--- src/rtl/reg_spi_arbiter.sv ---
`default_nettype none
// ============================================================================
//  Module      : reg_spi_arbiter
//  Description : Two-requester, round-robin SPI master. It serialises
//                register-write frames MSB-first onto the reg SPI slave port
//                (csb / sclk / mosi) and leaves a deselect gap between frames.
//  Revision    : 1.0 - initial release
// ============================================================================
module reg_spi_arbiter #(
    parameter int SCLK_HALF = 2,   // clk cycles per sclk half-period, 1..15
    parameter int MAX_BITS  = 32   // request data width
) (
    input  logic                clk,
    input  logic                reset,
    input  logic                i_r0_valid,
    output logic                o_r0_ready,
    input  logic [MAX_BITS-1:0] i_r0_data,
    input  logic [5:0]          i_r0_len,
    input  logic                i_r1_valid,
    output logic                o_r1_ready,
    input  logic [MAX_BITS-1:0] i_r1_data,
    input  logic [5:0]          i_r1_len,
    output logic                o_csb,
    output logic                o_sclk,
    output logic                o_mosi,
    output logic                o_busy,
    output logic                o_grant
);

    typedef enum logic [2:0] {
        ST_IDLE = 3'd0,
        ST_LO   = 3'd1,
        ST_HI   = 3'd2,
        ST_HOLD = 3'd3,
        ST_GAP  = 3'd4
    } state_t;

    localparam logic [3:0] C_PHASE_LAST = 4'(SCLK_HALF - 1);
    localparam logic [5:0] C_MAX_LEN    = 6'(MAX_BITS);

    state_t              state_q, state_d;
    logic [3:0]          phase_q, phase_d;
    logic [5:0]          count_q, count_d;
    logic [MAX_BITS-1:0] shift_q, shift_d;
    logic                last_grant_q, last_grant_d;
    logic                grant_q, grant_d;
    logic                csb_q, csb_d;
    logic                sclk_q, sclk_d;
    logic                mosi_q, mosi_d;
    logic                busy_q, busy_d;

    logic                w_sel;
    logic                w_accept;
    logic                w_phase_done;
    logic [MAX_BITS-1:0] w_acc_data;
    logic [5:0]          w_acc_len;
    logic [5:0]          w_eff_len;

    // Round-robin selection and combinational ready handshake (IDLE only)
    always_comb begin
        if (i_r0_valid && i_r1_valid) begin
            w_sel = ~last_grant_q;
        end else begin
            w_sel = i_r1_valid;
        end
        w_accept     = (state_q == ST_IDLE) && (i_r0_valid || i_r1_valid);
        o_r0_ready   = w_accept && !w_sel;
        o_r1_ready   = w_accept && w_sel;
        w_acc_data   = w_sel ? i_r1_data : i_r0_data;
        w_acc_len    = w_sel ? i_r1_len  : i_r0_len;
        // Lengths beyond the data width saturate to a full-width frame
        w_eff_len    = (w_acc_len > C_MAX_LEN) ? C_MAX_LEN : w_acc_len;
        w_phase_done = (phase_q == C_PHASE_LAST);
    end

    // Frame sequencer: next state, shifter, bit counter and arbitration history
    always_comb begin
        state_d      = state_q;
        count_d      = count_q;
        shift_d      = shift_q;
        last_grant_d = last_grant_q;
        grant_d      = grant_q;

        case (state_q)
            ST_IDLE: begin
                if (w_accept) begin
                    last_grant_d = w_sel;
                    grant_d      = w_sel;
                    // A zero-length frame is consumed but produces no bus activity
                    if (w_eff_len != 6'd0) begin
                        shift_d = w_acc_data << (C_MAX_LEN - w_eff_len);
                        count_d = w_eff_len;
                        state_d = ST_LO;
                    end
                end
            end
            ST_LO: begin
                if (w_phase_done) begin
                    state_d = ST_HI;
                end
            end
            ST_HI: begin
                if (w_phase_done) begin
                    count_d = count_q - 6'd1;
                    if (count_q == 6'd1) begin
                        state_d = ST_HOLD;
                    end else begin
                        shift_d = shift_q << 1;
                        state_d = ST_LO;
                    end
                end
            end
            ST_HOLD: begin
                if (w_phase_done) begin
                    state_d = ST_GAP;
                end
            end
            ST_GAP: begin
                if (w_phase_done) begin
                    state_d = ST_IDLE;
                end
            end
            default: begin
                state_d = ST_IDLE;
            end
        endcase

        // Phase counter restarts on every state change and idles at zero
        if ((state_d == state_q) && (state_q != ST_IDLE)) begin
            phase_d = phase_q + 4'd1;
        end else begin
            phase_d = '0;
        end
    end

    // Bus outputs decoded from the next state so the flops present them glitch-free
    always_comb begin
        csb_d  = !((state_d == ST_LO) || (state_d == ST_HI) || (state_d == ST_HOLD));
        sclk_d = (state_d == ST_HI);
        mosi_d = ((state_d == ST_LO) || (state_d == ST_HI)) ? shift_d[MAX_BITS-1] : 1'b0;
        busy_d = (state_d != ST_IDLE);
    end

    // State and output registers with synchronous reset (aborts any frame)
    always_ff @(posedge clk) begin
        if (reset) begin
            state_q      <= ST_IDLE;
            phase_q      <= '0;
            count_q      <= '0;
            shift_q      <= '0;
            last_grant_q <= 1'b1;
            grant_q      <= 1'b0;
            csb_q        <= 1'b1;
            sclk_q       <= 1'b0;
            mosi_q       <= 1'b0;
            busy_q       <= 1'b0;
        end else begin
            state_q      <= state_d;
            phase_q      <= phase_d;
            count_q      <= count_d;
            shift_q      <= shift_d;
            last_grant_q <= last_grant_d;
            grant_q      <= grant_d;
            csb_q        <= csb_d;
            sclk_q       <= sclk_d;
            mosi_q       <= mosi_d;
            busy_q       <= busy_d;
        end
    end

    assign o_csb   = csb_q;
    assign o_sclk  = sclk_q;
    assign o_mosi  = mosi_q;
    assign o_busy  = busy_q;
    assign o_grant = grant_q;

endmodule
`default_nettype wire
--- config.mk ---
export PLATFORM = asap7
export DESIGN_NAME = reg_spi_arbiter
export DESIGN_NICKNAME = d
export VERILOG_FILES = /design/src/rtl/reg_spi_arbiter.sv
export SDC_FILE = /design/constraint.sdc
export NUM_CORES = 1
export LEC_CHECK = 0
export BUFFER_PORTS_ARGS = -buffer_cell BUFx2_ASAP7_75t_R
export CAP_MARGIN = 20
export CORE_MARGIN = 1.2
export CORE_UTILIZATION = 64
export CORNER = BC
export DETAILED_ROUTE_END_ITERATION = 10
export PLACE_DENSITY = 0.93
export SYNTH_ARGS = -nofsm -noshare
export SYNTH_HDL_FRONTEND = slang
export SYNTH_SLANG_ARGS = --single-unit
--- constraint.sdc ---
# times in ps, capacitances in fF
create_clock -name clk -period 578 [get_ports clk]
set_input_delay 173.4 -clock clk [delete_from_list [all_inputs] [get_ports clk]]
set_output_delay 173.4 -clock clk [all_outputs]
set_load 5 [all_outputs]
--- asap7_excerpts/config.mk ---
# Some lines of asap7/config.mk
# A value set with ?= is a default, which the design's own settings replace.
export DONT_USE_CELLS          = *x1p*_ASAP7* *xp*_ASAP7*
export DONT_USE_CELLS          += SDF* ICG*
export PLACE_DENSITY ?= 0.60
export MIN_ROUTING_LAYER       ?= M2
export MIN_CLK_ROUTING_LAYER   ?= M4
export MAX_ROUTING_LAYER       ?= M7
--- asap7_excerpts/tech.lef ---
# Some lines of asap7/lef/asap7_tech_1x_201209.lef
LAYER M2
  TYPE ROUTING ;
  DIRECTION HORIZONTAL ;
  WIDTH 0.018 ;
  PITCH 0.045 0.036 ;
END M2
LAYER M3
  TYPE ROUTING ;
  DIRECTION VERTICAL ;
  PITCH 0.036 ;
  WIDTH 0.018 ;
END M3
LAYER M4
  TYPE ROUTING ;
  DIRECTION HORIZONTAL ;
  PITCH 0.048 ;
  WIDTH 0.024 ;
END M4
LAYER M5
  TYPE ROUTING ;
  DIRECTION VERTICAL ;
  PITCH 0.048 ;
  WIDTH 0.024 ;
END M5
LAYER M6
  TYPE ROUTING ;
  DIRECTION HORIZONTAL ;
  PITCH 0.064 ;
  WIDTH 0.032 ;
END M6
LAYER M7
  TYPE ROUTING ;
  DIRECTION VERTICAL ;
  PITCH 0.064 ;
  WIDTH 0.032 ;
  TYPE ROUTING ;
  DIRECTION VERTICAL ;
END M7
# Some lines of asap7/lef/asap7sc7p5t_28_R_1x_220121a.lef
SITE asap7sc7p5t
  CLASS CORE ;
  SIZE 0.054 BY 0.270 ;
END asap7sc7p5t
--- asap7_excerpts/setRC.tcl ---
# Some lines of asap7/setRC.tcl
# kohm/um and fF/um, for estimates until the routed wires are extracted.
set_layer_rc -layer M2 -resistance 4.62311E-02 -capacitance 1.84542E-01
set_layer_rc -layer M3 -resistance 3.63251E-02 -capacitance 1.53955E-01
set_layer_rc -layer M4 -resistance 2.03083E-02 -capacitance 1.89434E-01
set_layer_rc -layer M5 -resistance 1.93005E-02 -capacitance 1.71593E-01
set_layer_rc -layer M6 -resistance 1.18619E-02 -capacitance 1.76146E-01
set_layer_rc -layer M7 -resistance 1.25311E-02 -capacitance 1.47030E-01
set_wire_rc -signal -resistance 3.23151E-02 -capacitance 1.73323E-01
set_wire_rc -clock -resistance 5.13971E-02 -capacitance 1.44549E-01
--- asap7_excerpts/cells.lib ---
/* Excerpt of the cell library that the flow read, with its values unchanged. Cells: for some kinds
   of gate, the type with the most instances after synthesis of run 1. It also covers part of the
   worst setup path after layout of run 1. Some of that path's arcs have their delay table, with
   only the index points near the path's slews and loads. Further tables are examples, with their
   first few index points only. Units and nominal conditions, the same in each file, are given once.
   Everything else is left out. */
/* asap7/lib/NLDM/asap7sc7p5t_AO_RVT_FF_nldm_211120.lib.gz */
library (asap7sc7p5t_AO_RVT_FF_nldm_211120) {
  delay_model : table_lookup;
  capacitive_load_unit (1,ff);
  leakage_power_unit : "1pW";
  time_unit : "1ps";
  voltage_unit : "1V";
  nom_temperature : 0;
  nom_voltage : 0.77;
  operating_conditions (PVT_0P77V_0C) {
    process : 1;
    temperature : 0;
    voltage : 0.77;
  }
  power_lut_template (power_template_7x7_x1) {
    variable_1 : input_transition_time;
    variable_2 : total_output_net_capacitance;
  }
  cell (AO21x1_ASAP7_75t_R) {
    area : 0.08748;
    leakage_power () {
      value : 82.0151;
    }
    pin (Y) {
      direction : output;
      function : "(A1 * A2) + (B)";
      max_capacitance : 46.08;
      internal_power () {
        related_pin : "B";
        when : "(!A1 * !A2)";
        rise_power (power_template_7x7_x1) {
          index_1 ("5, 10");
          index_2 ("0.72, 1.44");
          values ( \
            "0.124563, 0.130423", \
            "0.118582, 0.123404" \
          );
        }
      }
    }
    pin (A1) {
      direction : input;
      capacitance : 0.620008;
    }
    pin (A2) {
      direction : input;
      capacitance : 0.634173;
    }
    pin (B) {
      direction : input;
      capacitance : 0.634463;
    }
  }
}
/* asap7/lib/NLDM/asap7sc7p5t_INVBUF_RVT_FF_nldm_220122.lib.gz */
library (asap7sc7p5t_INVBUF_RVT_FF_nldm_211120) {
  lu_table_template (delay_template_7x7_x1) {
    variable_1 : input_net_transition;
    variable_2 : total_output_net_capacitance;
  }
  cell (BUFx2_ASAP7_75t_R) {
    area : 0.0729;
    pin (Y) {
      direction : output;
      function : "A";
      max_capacitance : 92.16;
      timing () {
        related_pin : "A";
        timing_sense : positive_unate;
        timing_type : combinational;
        cell_rise (delay_template_7x7_x1) {
          index_1 ("10, 20");
          index_2 ("1.44, 2.88, 5.76");
          values ( \
            "14.375, 16.6819, 20.7855", \
            "17.1077, 19.4002, 23.4934" \
          );
        }
      }
    }
    pin (A) {
      direction : input;
      capacitance : 0.577042;
    }
  }
  cell (INVx4_ASAP7_75t_R) {
    area : 0.08748;
    pin (Y) {
      direction : output;
      function : "!A";
      max_capacitance : 184.32;
      timing () {
        related_pin : "A";
        timing_sense : negative_unate;
        timing_type : combinational;
        cell_rise (delay_template_7x7_x1) {
          index_1 ("10, 20");
          index_2 ("11.52, 23.04");
          values ( \
            "12.5825, 20.2706", \
            "15.9754, 23.7326" \
          );
        }
      }
    }
    pin (A) {
      direction : input;
      capacitance : 2.5933;
    }
  }
}
/* asap7/lib/NLDM/asap7sc7p5t_OA_RVT_FF_nldm_211120.lib.gz */
library (asap7sc7p5t_OA_RVT_FF_nldm_211120) {
  lu_table_template (delay_template_7x7_x1) {
    variable_1 : input_net_transition;
    variable_2 : total_output_net_capacitance;
  }
  power_lut_template (power_template_7x7_x1) {
    variable_1 : input_transition_time;
    variable_2 : total_output_net_capacitance;
  }
  cell (OA211x2_ASAP7_75t_R) {
    area : 0.11664;
    leakage_power () {
      value : 109.87;
    }
    pin (Y) {
      direction : output;
      function : "(A1 * B * C) + (A2 * B * C)";
      max_capacitance : 92.16;
      internal_power () {
        related_pin : "C";
        when : "(!A1 * A2 * B)";
        rise_power (power_template_7x7_x1) {
          index_1 ("5, 10");
          index_2 ("1.44, 2.88");
          values ( \
            "0.241871, 0.248194", \
            "0.239628, 0.245737" \
          );
        }
      }
    }
    pin (A1) {
      direction : input;
      capacitance : 0.541166;
    }
    pin (A2) {
      direction : input;
      capacitance : 0.570419;
    }
    pin (B) {
      direction : input;
      capacitance : 0.437017;
    }
    pin (C) {
      direction : input;
      capacitance : 0.447261;
    }
  }
  cell (OA21x2_ASAP7_75t_R) {
    area : 0.10206;
    pin (Y) {
      direction : output;
      function : "(A1 * B) + (A2 * B)";
      max_capacitance : 92.16;
      timing () {
        related_pin : "A2";
        timing_sense : positive_unate;
        timing_type : combinational;
        cell_rise (delay_template_7x7_x1) {
          index_1 ("20, 40");
          index_2 ("5.76, 11.52, 23.04");
          values ( \
            "26.2193, 34.1652, 49.5141", \
            "30.0836, 38.1596, 53.4996" \
          );
        }
      }
    }
    pin (A1) {
      direction : input;
      capacitance : 0.618357;
    }
    pin (A2) {
      direction : input;
      capacitance : 0.64849;
    }
    pin (B) {
      direction : input;
      capacitance : 0.636321;
    }
  }
}
/* asap7/lib/NLDM/asap7sc7p5t_SIMPLE_RVT_FF_nldm_211120.lib.gz */
library (asap7sc7p5t_SIMPLE_RVT_FF_nldm_250407) {
  lu_table_template (delay_template_7x7) {
    variable_1 : input_net_transition;
    variable_2 : total_output_net_capacitance;
  }
  cell (AND2x2_ASAP7_75t_R) {
    area : 0.08748;
    pin (Y) {
      direction : output;
      function : "(A * B)";
      max_capacitance : 92.16;
      timing () {
        related_pin : "B";
        timing_sense : positive_unate;
        timing_type : combinational;
        cell_rise (delay_template_7x7) {
          index_1 ("40, 80, 160");
          index_2 ("1.44, 2.88");
          values ( \
            "22.2, 24.7497", \
            "26.787, 29.3834", \
            "32.2677, 35.0826" \
          );
        }
      }
    }
    pin (A) {
      direction : input;
      capacitance : 0.565527;
    }
    pin (B) {
      direction : input;
      capacitance : 0.577011;
    }
  }
  cell (OR3x1_ASAP7_75t_R) {
    area : 0.08748;
    cell_leakage_power : 72.8067;
    leakage_power () {
      value : 72.8067;
    }
    pin (Y) {
      direction : output;
      function : "(A) + (B) + (C)";
      max_capacitance : 46.08;
    }
    pin (A) {
      direction : input;
      capacitance : 0.653695;
    }
    pin (B) {
      direction : input;
      capacitance : 0.613187;
    }
    pin (C) {
      direction : input;
      capacitance : 0.646268;
    }
  }
}
[Word-level counts from Yosys, hierarchy flattened]
Cells that the tools add are included.
Word-level totals
  logic and storage cells: 74
  input port bits: 80
  bits in registers: 51
  output and inout bits: 7
Cells by class
  $lt $le $gt $ge: 1
  add/subtract/negate cells: 3
  bitwise operators: 3
  shift-type cells: 1
  reductions and logical operators: 20
  equal/unequal tests: 14
  multiplexer cells: 21
Operators by type and width (count)
  32-bit two-way mux: 5
  32-bit case mux with 2 select lines: 1
  32-bit by 6-bit << shifter with 32-bit output: 1
  6-bit two-way mux: 5
  3-bit two-way mux: 6
  3-bit case mux with 5 select lines: 1
  3-bit by 2-bit equality test with 1-bit output (second input constant): 4
  6-bit case mux with 2 select lines: 1
  3-bit by 1-bit equality test with 1-bit output (second input constant): 2
  6-bit by 1-bit equality test with 1-bit output (second input constant): 1
  6-bit > comparator (second input constant): 1
  2-bit inequality test (second input constant): 3
  3-bit nonzero test: 2
  6-bit nonzero test: 1
  6-bit by 1-bit subtractor with 6-bit output (second input constant): 1
  6-bit subtractor (first input constant): 1
  1-bit logical AND: 5
  5-bit AND reduction: 1
  4-bit by 1-bit adder with 4-bit output (second input constant): 1
  4-bit by 1-bit equality test with 1-bit output (second input constant): 1
  4-bit AND reduction: 1
  2-bit OR reduction: 2
  3-bit equality test: 1
  3-bit equality test (second input constant): 1
  other kinds (9): 14

[Longest topological paths before layout]
Gate-level depths: netlist of run 1.
  depth in word-level cells: 13
  depth in mapped cells: 13
  depth with buffers taken out: 9

[Worst setup path before layout of run 1]
Ideal clock, no wire load.
  path kind: input port to output port
  from: input port i_r0_valid
  to: output port o_r0_ready
  slack: 130.9 ps
  required time: 404.6 ps
  stages: 6
  buffers on the path: 3
  data arrival time: 273.7 ps
  cell sequence: INVx4 -> OAI21x1 -> BUFx3 -> BUFx6f -> BUFx6f -> AND2x2
On the way
  word-level cells in the longest chain between the ends: 4
  elaborated cells on any way between the ends: 6
  those cells by class: 1 x mux; 5 x reduce/logical
RTL lines
  from (decl): RTL line 15  | input logic i_r0_valid,
  1-bit logical AND: RTL line 61  | if (i_r0_valid && i_r1_valid) begin
  1-bit two-way mux: RTL line 61
  1-bit zero test: RTL line 67  | o_r0_ready = w_accept && !w_sel;
  1-bit logical AND *: RTL line 67
  to (decl): RTL line 16  | output logic o_r0_ready,
Every way passes the cells marked *; elsewhere a longest branch is shown, timed or not.

[Worst setup path after layout of run 1]
  from: input port i_r0_valid
  to: output port o_r1_ready
On the way
  word-level cells in the longest chain between the ends: 3
  elaborated cells on any way between the ends: 5
  those cells by class: 1 x mux; 4 x reduce/logical
RTL lines
  1-bit logical AND or 1-bit logical OR (tied branches): RTL line 61, 66
  1-bit two-way mux or 1-bit logical AND (tied branches): RTL line 61, 66
  1-bit logical AND *: RTL line 68  | o_r1_ready = w_accept && w_sel;
  to (decl): RTL line 20  | output logic o_r1_ready,
Marks and branches as above.

[Use of the excerpt's cells after synthesis of run 1]
Instances and area
  OA211x2: count 83, area 9.681 µm²
  AO21x1: count 78, area 6.823 µm²
  OR3x1: count 63, area 5.511 µm²
  OA21x2: count 47, area 4.797 µm²
  BUFx2: count 44, area 3.208 µm²
  AND2x2: count 41, area 3.587 µm²
  INVx4: count 1, area 0.087 µm²
  types not in the excerpt (33): count 389, area 51.030 µm²
  total: count 746, area 84.724 µm²

[Worst setup path after layout of run 1, arc by arc]
Loads are pin plus wire capacitance. Wire resistance can move a delay away from a plain table lookup.
Start of the path
  path kind: input port to output port
  arrival at the input port: 173.4 ps
Arcs
  BUFx2: timing arc A -> Y, edges fall -> fall, input wire delay 0.1 ps, input transition 0.2 ps, fanout 4, load 6.27 fF, arc delay 18.2 ps
  INVx4: timing arc A -> Y, edges fall -> rise, input wire delay 0.4 ps, input transition 19.4 ps, fanout 21, load 14.50 fF, arc delay 17.1 ps
  OA21x2: timing arc A2 -> Y, edges rise -> rise, input wire delay 1.6 ps, input transition 27.2 ps, fanout 28, load 22.89 fF, arc delay 48.8 ps
  AND2x2: timing arc B -> Y, edges rise -> rise, input wire delay 0.9 ps, input transition 77.4 ps, fanout 2, load 1.40 fF, arc delay 26.4 ps
  BUFx2: timing arc A -> Y, edges rise -> rise, input wire delay 0.1 ps, input transition 10.0 ps, fanout 1, load 5.20 fF, arc delay 19.7 ps
End of the path
  data arrival time: 307.2 ps
  required time: 404.6 ps
  slack: 97.4 ps

==> results by group, run 1 <==
Setup path
  – Crit Path Class: input port to output pin
  – R2R depth: 9
  – Worst path depth: 5
  – Origin of the critical flop-to-flop path: last_grant_q
  – Required @ worst endpoint: 405 ps
  – Worst Path Buf+Inv: 3
  – Cells along the critical path: BUFx2 -> INVx4 -> OA21x2 -> AND2x2 -> BUFx2
  – Start point of the critical path: i_r0_valid
  – Maximum fanout along the worst path: 28
  – Startpoint Class: input port
  – Worst path most repeated cell: BUFx2
  – CP endpoint kind: output pin
  – R2R Setup Slk: 179 ps
  – CP max stage cell: OA21x2
  – CP delay by family, top: buffers and inverters
  – CP peak stage delay: 49 ps
  – Critical Path AT: 307 ps
  – Critical Path Sink: o_r1_ready
  – FF-to-FF End: shift_q[10]

Finish
  – Diodes inserted: 0
  – Post-Layout Cell Count: 866
  – Area grow syn2layout: 5.679%
  – FF/Latch Area: 14.87 µm²
  – FILL cells: 584
  – Final instance area: 89.54 µm²
  – Final net count: 863
  – Multi-input logic area: 62.53 µm²
  – Utilization after layout: 0.6897
  – Ratio of cells with drive above 1 in the final layout: 0.4169

Placed design
  – Area of placed instances: 88.95 µm²
  – Post-placement cell count: 860
  – IO Port Bufs: 86
  – GP Congestion: 0.6013
  – DP HPWL: 1621 µm
  – DP Worst Slack: 63.08 ps

Routing
  – DR vias/cell: 9.053
  – Drt first-iter violations: 268
  – DR WL/cell: 2.400 µm
  – Routed via count: 7840
  – Drt pass-1 iters: 4
  – # DRC: 0
  – WL final: 2078 µm
  – ANT nets after route: 0

Job
  – Maxcap violations: 0

Timing
  – RSZ-0062 raised after global routing: false
  – Final hold vios: 0
  – Slew HR: 0.5015
  – Final setup violation count: 0
  – Period Utilization, post-route: 0.8315
  – Slew Viols, Final: 0
  – Worst slew pin tran: 159.5 ps
  – Accumulated negative setup slack: 0 ps
  – Fmax: 2081 MHz
  – Fin crit period: 480.6 ps
  – Final Skew: 2.553 ps
  – Final setup margin: 97.42 ps

Clocking
  – Post_cts resized: 0
  – TritonCTS Buffers: 5
  – Post-CTS Setup Bufs: 0
  – H-tree depth: 2
  – Worst skew pair latency: 44 ps
  – Root Buffer: BUFx4
  – TritonCTS clock tree: done
  – Post-CTS Hold Fix Bufs: 0
  – CTS clock-pin slew for the worst setup and hold paths: 19 ps
  – Sink Count: 51
  – Clock Path Buffers: 2

Pwr
  – Max VDD drop: 2.777 mV
  – LEAKAGE: 0.05565 µW
  – Power density over cell area: 6385 nW/µm²

Yosys
  – Synth Flop Type: DFFHQNx1
  – Syn_nets: 826
  – Mapped Cells: 746
  – Cell accounting for the most synthesized area: DFFHQNx1
  – Synth area leaders: DFFHQNx1, OA211x2, AO21x1
  – Sequential element share of the synthesized area: 0.1755
  – Post-Synthesis Cell Area: 84.72 µm²
  – Synth warnings: 1
  – Async SR Flop Fraction: 0
  – Top cells by count, synth: OA211x2, AO21x1, OR3x1
  – Distinct cells, synth: 40
  – Syn_area_per_cell: 0.1136 µm²
  – Flops & latches, synth: 51
  – Most common cell in the synthesized netlist: OA211x2
  – Share of the synthesized area in the top cell type: 0.1755

GRT
  – Vias in the first global route: 6834
  – Total GRT Usage: 0.1263
  – First-pass GRT wire length: 3286 µm
  – GR M2 Demand/Resource: 0.2901
  – Pin count of the biggest net entering global routing: 36
  – Gr ovfl total: 0
  – GR Util M4: 0.03290
  – GR Util M3: 0.2606
  – GRT Max-Usage Layer: M2

Floorplanning
  – Core Area: 129.8 µm²
  – Effective utilization at floorplan: 0.6526
  – I/O Pins: 87
  – Die W: 13.91 µm
  – Full die area: 193.3 µm²
  – Die height: 13.91 µm
  – Cell row count: 42

Outcome
  – Outcome: completed

Worst hold path
  – Worst Hold Depth: 1
  – HP Class: flip-flop to flip-flop
## cell type report
cell class / count / area share
Clock buffer: 6 / 0.006514
Timing Repair Buffer: 98 / 0.08305
Inverter: 37 / 0.01856
Sequential cell: 51 / 0.1661
Tap cell: 84 / 0.02736
Multi-Input combinational cell: 590 / 0.6984
## flip-flops by register name, indices dropped and copies added, names as in the netlist
register      cells
state_q           3
phase_q           4
o_csb             1
last_grant_q      1
o_sclk            1
o_mosi            1
o_busy            1
shift_q          32
o_grant           1
count_q           6
## cells by family (layout without fill, tap and decap cells)
| family | Yosys count | count (layout) | share of synthesized area |
|---|---|---|---|
| AND/OR/NAND/NOR | 272 | 272 | 0.2932 |
| XOR/XNOR | 8 | 8 | 0.01514 |
| AO/OA/AOI/OAI | 310 | 310 | 0.4297 |
| flip-flops | 51 | 51 | 0.1755 |
| buffers and inverters | 105 | 141 | 0.08639 |
## stage by stage
step	hold slack, ps	total power, µW
after floorplan	38.75	471.2
after global placement	40.14	502.0
after detailed placement	42.03	507.2
after CTS	42.37	565.3
after global routing	44.10	585.2
final	42.13	571.7
## metal layers
layer  routed length [µm]  vias to the layer above  part of all wire
M1                      -                     2866                 -
M2                    672                     4081              0.32
M3                   1022                      822              0.49
M4                    323                       69              0.16
M5                     56                        2             0.027
M6                      2                        0           0.00096
M7                      0                        -                 0
## power breakdown
part | internal [µW] | switching (µW) | total (µW)
clock | 23.2 | 39.8 | 63.0
combinational | 158 | 176 | 334
sequential | 160 | 15.1 | 175
total | 341 | 231 | 572
## cells in the final DEF (no fill, tap or decap), types with 7 or more instances in the layout
cell | Yosys | routed
AOI221x1 | 8 | 8
NAND2x1 | 50 | 50
BUFx3 | 18 | 10
OA22x2 | 7 | 7
AO221x1 | 17 | 17
OR3x1 | 63 | 63
OR4x1 | 9 | 9
BUFx2 | 44 | 87
AOI211x1 | 9 | 9
INVx1 | 36 | 36
OA21x2 | 47 | 47
AO21x1 | 78 | 78
AND3x1 | 42 | 42
OR2x2 | 21 | 21
AOI21x1 | 16 | 16
AND2x2 | 41 | 41
AND4x1 | 16 | 16
NOR2x1 | 19 | 19
DFFHQNx1 | 51 | 51
OA211x2 | 83 | 83
OAI21x1 | 21 | 21
## worst min-delay path by stage
| stage | start | end | slack [ps] |
|---|---|---|---|
| 2_1_floorplan | shift_q[10] | shift_q[10] | 39 |
| 3_3_place_gp | shift_q[25] | shift_q[25] | 40 |
| 3_5_place_dp | shift_q[10] | shift_q[10] | 42 |
| 5_1_grt | shift_q[10] | shift_q[10] | 44 |
| 6_report | shift_q[10] | shift_q[10] | 42 |
| 4_1_cts | shift_q[10] | shift_q[10] | 42 |
## worst reg2reg max path, delay by kind of cell, from the launching register on
kind	cells	stage delay, ps
compound gates	5	163
buf+inv	1	37
flops	1	79
simple gates	3	108
No activity file was read; power rests on OpenSTA's default activity.
==> run 2, diff against run 1 <==
CORE_UTILIZATION = 60   (was 64)
PLACE_DENSITY = 0.89   (was 0.93)
clock period = 500 ps   (was 578 ps; I/O delays follow)
==> results by group, run 2 (same netlist as run 1, synthesis figures left out) <==
Clocking
  – H-tree depth: 2 (unchanged)
  – TritonCTS clock tree: done
  – Sink Count: 51 (unchanged)
  – TritonCTS Buffers: 5 (unchanged)
  – Post_cts resized: 0 (unchanged)
  – Post-CTS Setup Bufs: 0 (unchanged)
  – Clock Path Buffers: 2 (unchanged)
  – Worst skew pair latency: 46 ps (+2 ps)
  – Post-CTS Hold Fix Bufs: 0 (unchanged)
  – Root Buffer: BUFx4
  – CTS clock-pin slew for the worst setup and hold paths: 23 ps (+4 ps)

Finish
  – FILL cells: 671 (+15%)
  – Final instance area: 89.97 µm² (+0.49%)
  – Commonest non-fill, non-tap cell in the layout: BUFx2
  – Biggest regs: shift_q x32, count_q x6, phase_q x4
  – Max reg flops: 32 (unchanged)
  – Ratio of cells with drive above 1 in the final layout: 0.4191 (+0.002228)
  – Diodes inserted: 0 (unchanged)
  – Final net count: 864 (+0.12%)
  – Area grow syn2layout: 6.196%
  – Largest reg by FF count: shift_q
  – Most frequent cells in the layout: BUFx2, OA211x2, AO21x1, OR3x1, DFFHQNx1

Routing
  – Drt first-iter violations: 252 (-6.0%)
  – ANT nets after route: 0 (unchanged)
  – Highest routed layer: M6
  – WL M4: 311 µm (-3.7%)
  – Routed via count: 7764 (-0.97%)
  – DR vias/cell: 8.914 (-1.5%)
  – # DRC: 0 (unchanged)
  – WL M2: 672 µm (unchanged)
  – Drt pass-1 iters: 4 (unchanged)
  – DR WL/cell: 2.392 µm (-0.33%)
  – M3 WL: 1047 µm (+2.4%)
  – WL final: 2083 µm (+0.24%)

Setup path
  – Critical Path AT: 315 ps (+8 ps)
  – CP endpoint kind: output pin
  – Startpoint Class: input port
  – CP peak stage delay: 45 ps (-4 ps)
  – Start point of the critical path: i_r0_valid
  – Worst Path Buf+Inv: 4 (+1)
  – Required @ worst endpoint: 350 ps (-55 ps)
  – Origin of the critical flop-to-flop path: last_grant_q
  – Crit Path Class: input port to output pin
  – Cells along the critical path: BUFx2 -> INVx4 -> OAI21x1 -> BUFx3 -> AND2x2 -> BUFx2
  – CP delay by family, top: buffers and inverters
  – Worst path most repeated cell: BUFx2
  – CP max stage cell: BUFx3
  – R2R depth: 9 (unchanged)
  – Worst path depth: 6 (+1)
  – Maximum fanout along the worst path: 40 (+43%)

Placed design
  – IO Port Bufs: 86 (unchanged)
  – DP Worst Slack: 16.46 ps (-46.63 ps)
  – GP Congestion: 0.6389 (+6.3%)
  – DP HPWL: 1623 µm (+0.15%)
  – Area of placed instances: 89.16 µm² (+0.23%)

Timing
  – Accumulated negative setup slack: 0 ps (unchanged)
  – RSZ-0062 raised after global routing: false
  – Slew Viols, Final: 0 (unchanged)
  – Slew HR: 0.5026 (+0.001112)
  – Hold_ws: 41.53 ps (-0.6014 ps)
  – Final setup margin: 34.97 ps (-62.44 ps)
  – Final setup violation count: 0 (unchanged)
  – Fin crit period: 465.0 ps
  – Fmax: 2150 MHz
  – Worst slew pin tran: 159.2 ps (-0.3559 ps)
  – Final hold vios: 0 (unchanged)
  – Period Utilization, post-route: 0.9301
  – Final Skew: 3.506 ps (+0.9531 ps)

Pwr
  – Max VDD drop: 3.396 mV (+22%)
  – LEAKAGE: 0.05598 µW (+0.60%)
  – Flop pwr share: 0.299 (-0.007)
  – Combinational share of power: 0.573 (-0.011)
  – Switching portion of total power: 0.4070 (+0.003172)
  – Sw Pwr: 274.7 µW (+19%)
  – Power share of the clock group: 0.128 (+0.018)
  – Internal power: 400.2 µW (+17%)
  – Power density over cell area: 7502 nW/µm² (+17%)

GRT
  – First-pass GRT wire length: 3271 µm (-0.46%)
  – Pin count of the biggest net entering global routing: 44 (+22%)
  – Gr ovfl total: 0 (unchanged)
  – Vias in the first global route: 6805 (-0.42%)
  – Total GRT Usage: 0.1179 (-0.008395)

Job
  – Maxcap violations: 0 (unchanged)

Worst hold path
  – Worst Hold Depth: 1 (unchanged)
  – HP Class: flip-flop to flip-flop
  – Worst hold path startpoint: shift_q[25]

Floorplanning
  – I/O Pins: 87 (unchanged)
  – Core Area: 137.3 µm² (+5.8%)
  – Cell row count: 43 (+2.4%)
  – Die W: 14.28 µm (+2.7%)
  – Die height: 14.28 µm (+2.7%)
  – Full die area: 204.0 µm² (+5.5%)
  – Effective utilization at floorplan: 0.6171 (-0.03555)

Outcome
  – Outcome: completed
[run 2: cell count changes in the layout (fill, tap and decap cells not counted)]
cell / change
BUFx2: -1
BUFx4f: +1
BUFx6f: +1
INVx3: +1
INVx6: +1
[run 2: final timing paths]
check / endpoint / slack, ps
worst max-delay path: o_r0_ready / 35
worst min-delay path: shift_q[25] / 42
worst max register to register: shift_q[14] / 103
worst min register to register: shift_q[25] / 42
[run 2: power by group through the flow]
stage	clock network [µW]	logic (µW)	registers, µW
after floorplan	0	342	203
after global placement	0	375	207
after detailed placement	0	380	207
after CTS	86.4	381	202
after global routing	90.2	397	203
final	86.7	386	202
[run 2: per-stage QoR]
stage / utilization / instances / power [µW]
floorplan: - / 746 / 544.7
global route: 0.6553 / 871 / 690.6
finish: 0.6553 / 871 / 675.0
global placement: 0.6494 / 863 / 582.2
detailed placement: 0.6494 / 863 / 587.8
CTS: 0.6553 / 871 / 668.7
[run 2: layout make-up]
type	count	area (µm²)	area share
Timing Repair Buffer	99	7.582	0.08427
Multi-Input combinational cell	590	62.53	0.6950
Inverter	37	1.662	0.01847
Sequential cell	51	14.87	0.1653
Clock inverter	2	0.1895	0.002107
Clock buffer	6	0.6269	0.006968
Tap cell	86	2.508	0.02787
[run 2: per-layer routing]
layer,GRT usage,vias to the layer above
M1,-,2870
M2,0.2644,4067
M3,0.2423,751
M4,0.03864,71
M5,0.02284,5
M6,0,0
M7,0,-
==> run 3, diff against run 2 <==
CORE_MARGIN = unset   (was 1.2)
MAX_ROUTING_LAYER = M5   (was unset)
==> results by group, run 3 (same netlist as run 1, synthesis figures left out) <==
Timing
  – Slew HR: 0.5048 (+0.002221)
  – Slew Viols, Final: 0 (unchanged)
  – Fin crit period: 441.9 ps (-23.15 ps)
  – Worst slew pin tran: 158.5 ps (-0.7107 ps)
  – RSZ-0062 raised after global routing: false
  – Accumulated negative setup slack: 0 ps (unchanged)
  – Final hold vios: 0 (unchanged)
  – Period Utilization, post-route: 0.8837 (-0.04631)
  – Hold_ws: 41.67 ps (+0.1332 ps)
  – Final Skew: 3.264 ps (-0.2421 ps)
  – Final setup violation count: 0 (unchanged)
  – Fmax: 2263 MHz (+5.2%)

Clocking
  – TritonCTS clock tree: done
  – Root Buffer: BUFx4
  – H-tree depth: 2 (unchanged)
  – Worst skew pair latency: 44 ps (-2 ps)
  – Post-CTS Hold Fix Bufs: 0 (unchanged)
  – TritonCTS Buffers: 5 (unchanged)
  – Sink Count: 51 (unchanged)
  – Post_cts resized: 0 (unchanged)
  – CTS clock-pin slew for the worst setup and hold paths: 20 ps (-2 ps)
  – Post-CTS Setup Bufs: 0 (unchanged)
  – Clock Path Buffers: 2 (unchanged)

Finish
  – Area grow syn2layout: 6.092% (about the same)
  – Most frequent cells in the layout: BUFx2, OA211x2, AO21x1, OR3x1, DFFHQNx1
  – Max reg flops: 32 (unchanged)
  – Biggest regs: shift_q x32, count_q x6, phase_q x4
  – Commonest non-fill, non-tap cell in the layout: BUFx2
  – FILL cells: 669 (-0.30%)
  – FF/Latch Area: 14.87 µm² (unchanged)
  – Diodes inserted: 0 (unchanged)
  – Final net count: 865 (+0.12%)
  – Largest reg by FF count: shift_q
  – Ratio of cells with drive above 1 in the final layout: 0.4184 (-0.0007409)
  – Multi-input logic area: 62.53 µm² (unchanged)

Floorplanning
  – Effective utilization at floorplan: 0.6171 (unchanged)
  – Full die area: 192.7 µm² (-5.5%)
  – Die W: 13.88 µm (-2.8%)
  – Cell row count: 43 (unchanged)
  – Die height: 13.88 µm (-2.8%)
  – Core Area: 137.3 µm² (unchanged)
  – I/O Pins: 87 (unchanged)

GRT
  – Total GRT Usage: 0.1612 (+0.04336)
  – Gr ovfl total: 0 (unchanged)
  – Vias in the first global route: 6773 (-0.47%)
  – First-pass GRT wire length: 3217 µm (-1.7%)
  – Pin count of the biggest net entering global routing: 44 (unchanged)

Worst hold path
  – Worst hold path endpoint: shift_q[25]
  – Worst Hold Depth: 1 (unchanged)
  – Worst hold path startpoint: shift_q[25]
  – HP Class: flip-flop to flip-flop

Placed design
  – DP HPWL: 1587 µm (-2.2%)
  – IO Port Bufs: 86 (unchanged)
  – GP Congestion: 0.6650 (+4.1%)

Setup path
  – R2R depth: 9 (unchanged)
  – Origin of the critical flop-to-flop path: last_grant_q
  – Crit Path Class: input port to flip-flop
  – Critical Path AT: 484 ps (+169 ps)
  – FF-to-FF End: shift_q[14]
  – Startpoint Class: input port
  – Maximum fanout along the worst path: 35 (-13%)
  – R2R Setup Slk: 97 ps (-6 ps)
  – CP endpoint kind: flip-flop
  – Required @ worst endpoint: 543 ps (+193 ps)

Pwr
  – LEAKAGE: 0.05593 µW (-0.10%)
  – Power density over cell area: 7354 nW/µm² (-2.0%)
  – Max VDD drop: 3.488 mV (+2.7%)

Routing
  – # DRC: 0 (unchanged)
  – WL M4: 236 µm (-24%)
  – DR WL/cell: 2.302 µm (-3.7%)
  – WL M2: 714 µm (+6.3%)
  – DR vias/cell: 8.700 (-2.4%)
  – Drt first-iter violations: 269 (+6.7%)
  – Routed via count: 7569 (-2.5%)
  – WL final: 2003 µm (-3.8%)
  – Drt pass-1 iters: 4 (unchanged)
  – M3 WL: 1011 µm (-3.4%)
  – ANT nets after route: 0 (unchanged)

Job
  – Maxcap violations: 0 (unchanged)

Outcome
  – Outcome: completed
==> run 3: cell count changes in the layout (fill, tap and decap cells not counted) <==
cell    before  now
INVx3        1    0
BUFx4f       1    0
BUFx6f       3    4
INVx6        1    0
BUFx2       86   87
==> run 3: worst max-delay path by stage <==
| stage | start | endpoint | depth (start not counted) |
|---|---|---|---|
| after floorplan | i_r0_valid | o_r0_ready | 6 |
| after global placement | i_r0_valid | shift_q[14] | 11 |
| after detailed placement | i_r0_valid | shift_q[14] | 11 |
| after CTS | i_r0_valid | shift_q[14] | 11 |
| after global routing | i_r0_valid | shift_q[10] | 12 |
| final | i_r0_valid | shift_q[14] | 11 |
==> run 3: final cells by class <==
type | count | share of cell area
Sequential cell | 51 | 0.1655
Tap cell | 86 | 0.02790
Multi-Input combinational cell | 590 | 0.6957
Inverter | 37 | 0.01849
Clock buffer | 6 | 0.006488
Timing Repair Buffer | 100 | 0.08597
==> run 3: worst max-delay path, stage by stage <==
cell,delay (ps)
BUFx2,18
INVx4,16
OAI21x1,46
BUFx3,45
AOI21x1,40
OR4x1,43
AND4x1,17
OR4x1,33
OR2x2,20
OA211x2,25
OA211x2,22
==> run 3: metrics by stage <==
| step | cells | power [µW] | instance area, µm² | utilization | setup slack, ps |
|---|---|---|---|---|---|
| CTS | 870 | 655.5 | 89.89 | 0.6547 | 64.74 |
| global route | 870 | 677.8 | 89.89 | 0.6547 | 50.88 |
| finish | 870 | 661.0 | 89.89 | 0.6547 | 58.13 |
| floorplan | 746 | 544.7 | 84.72 | - | 99.71 |
| global placement | 864 | 581.8 | 89.30 | 0.6504 | 15.29 |
| detailed placement | 864 | 587.8 | 89.30 | 0.6504 | 9.942 |
==> run 3: per-layer routing <==
metal / share of wire / GRT usage
M7: 0 / -
M6: 0 / -
M5: 0.020 / 0.02119
M4: 0.12 / 0.01990
M3: 0.50 / 0.2600
M2: 0.36 / 0.2948
==> run 3: where the power goes <==
part           switching (µW)  internal [µW]  leakage, µW
clock                    46.2           26.8     0.000424
combinational             202            184       0.0473
sequential               17.3            185      0.00824
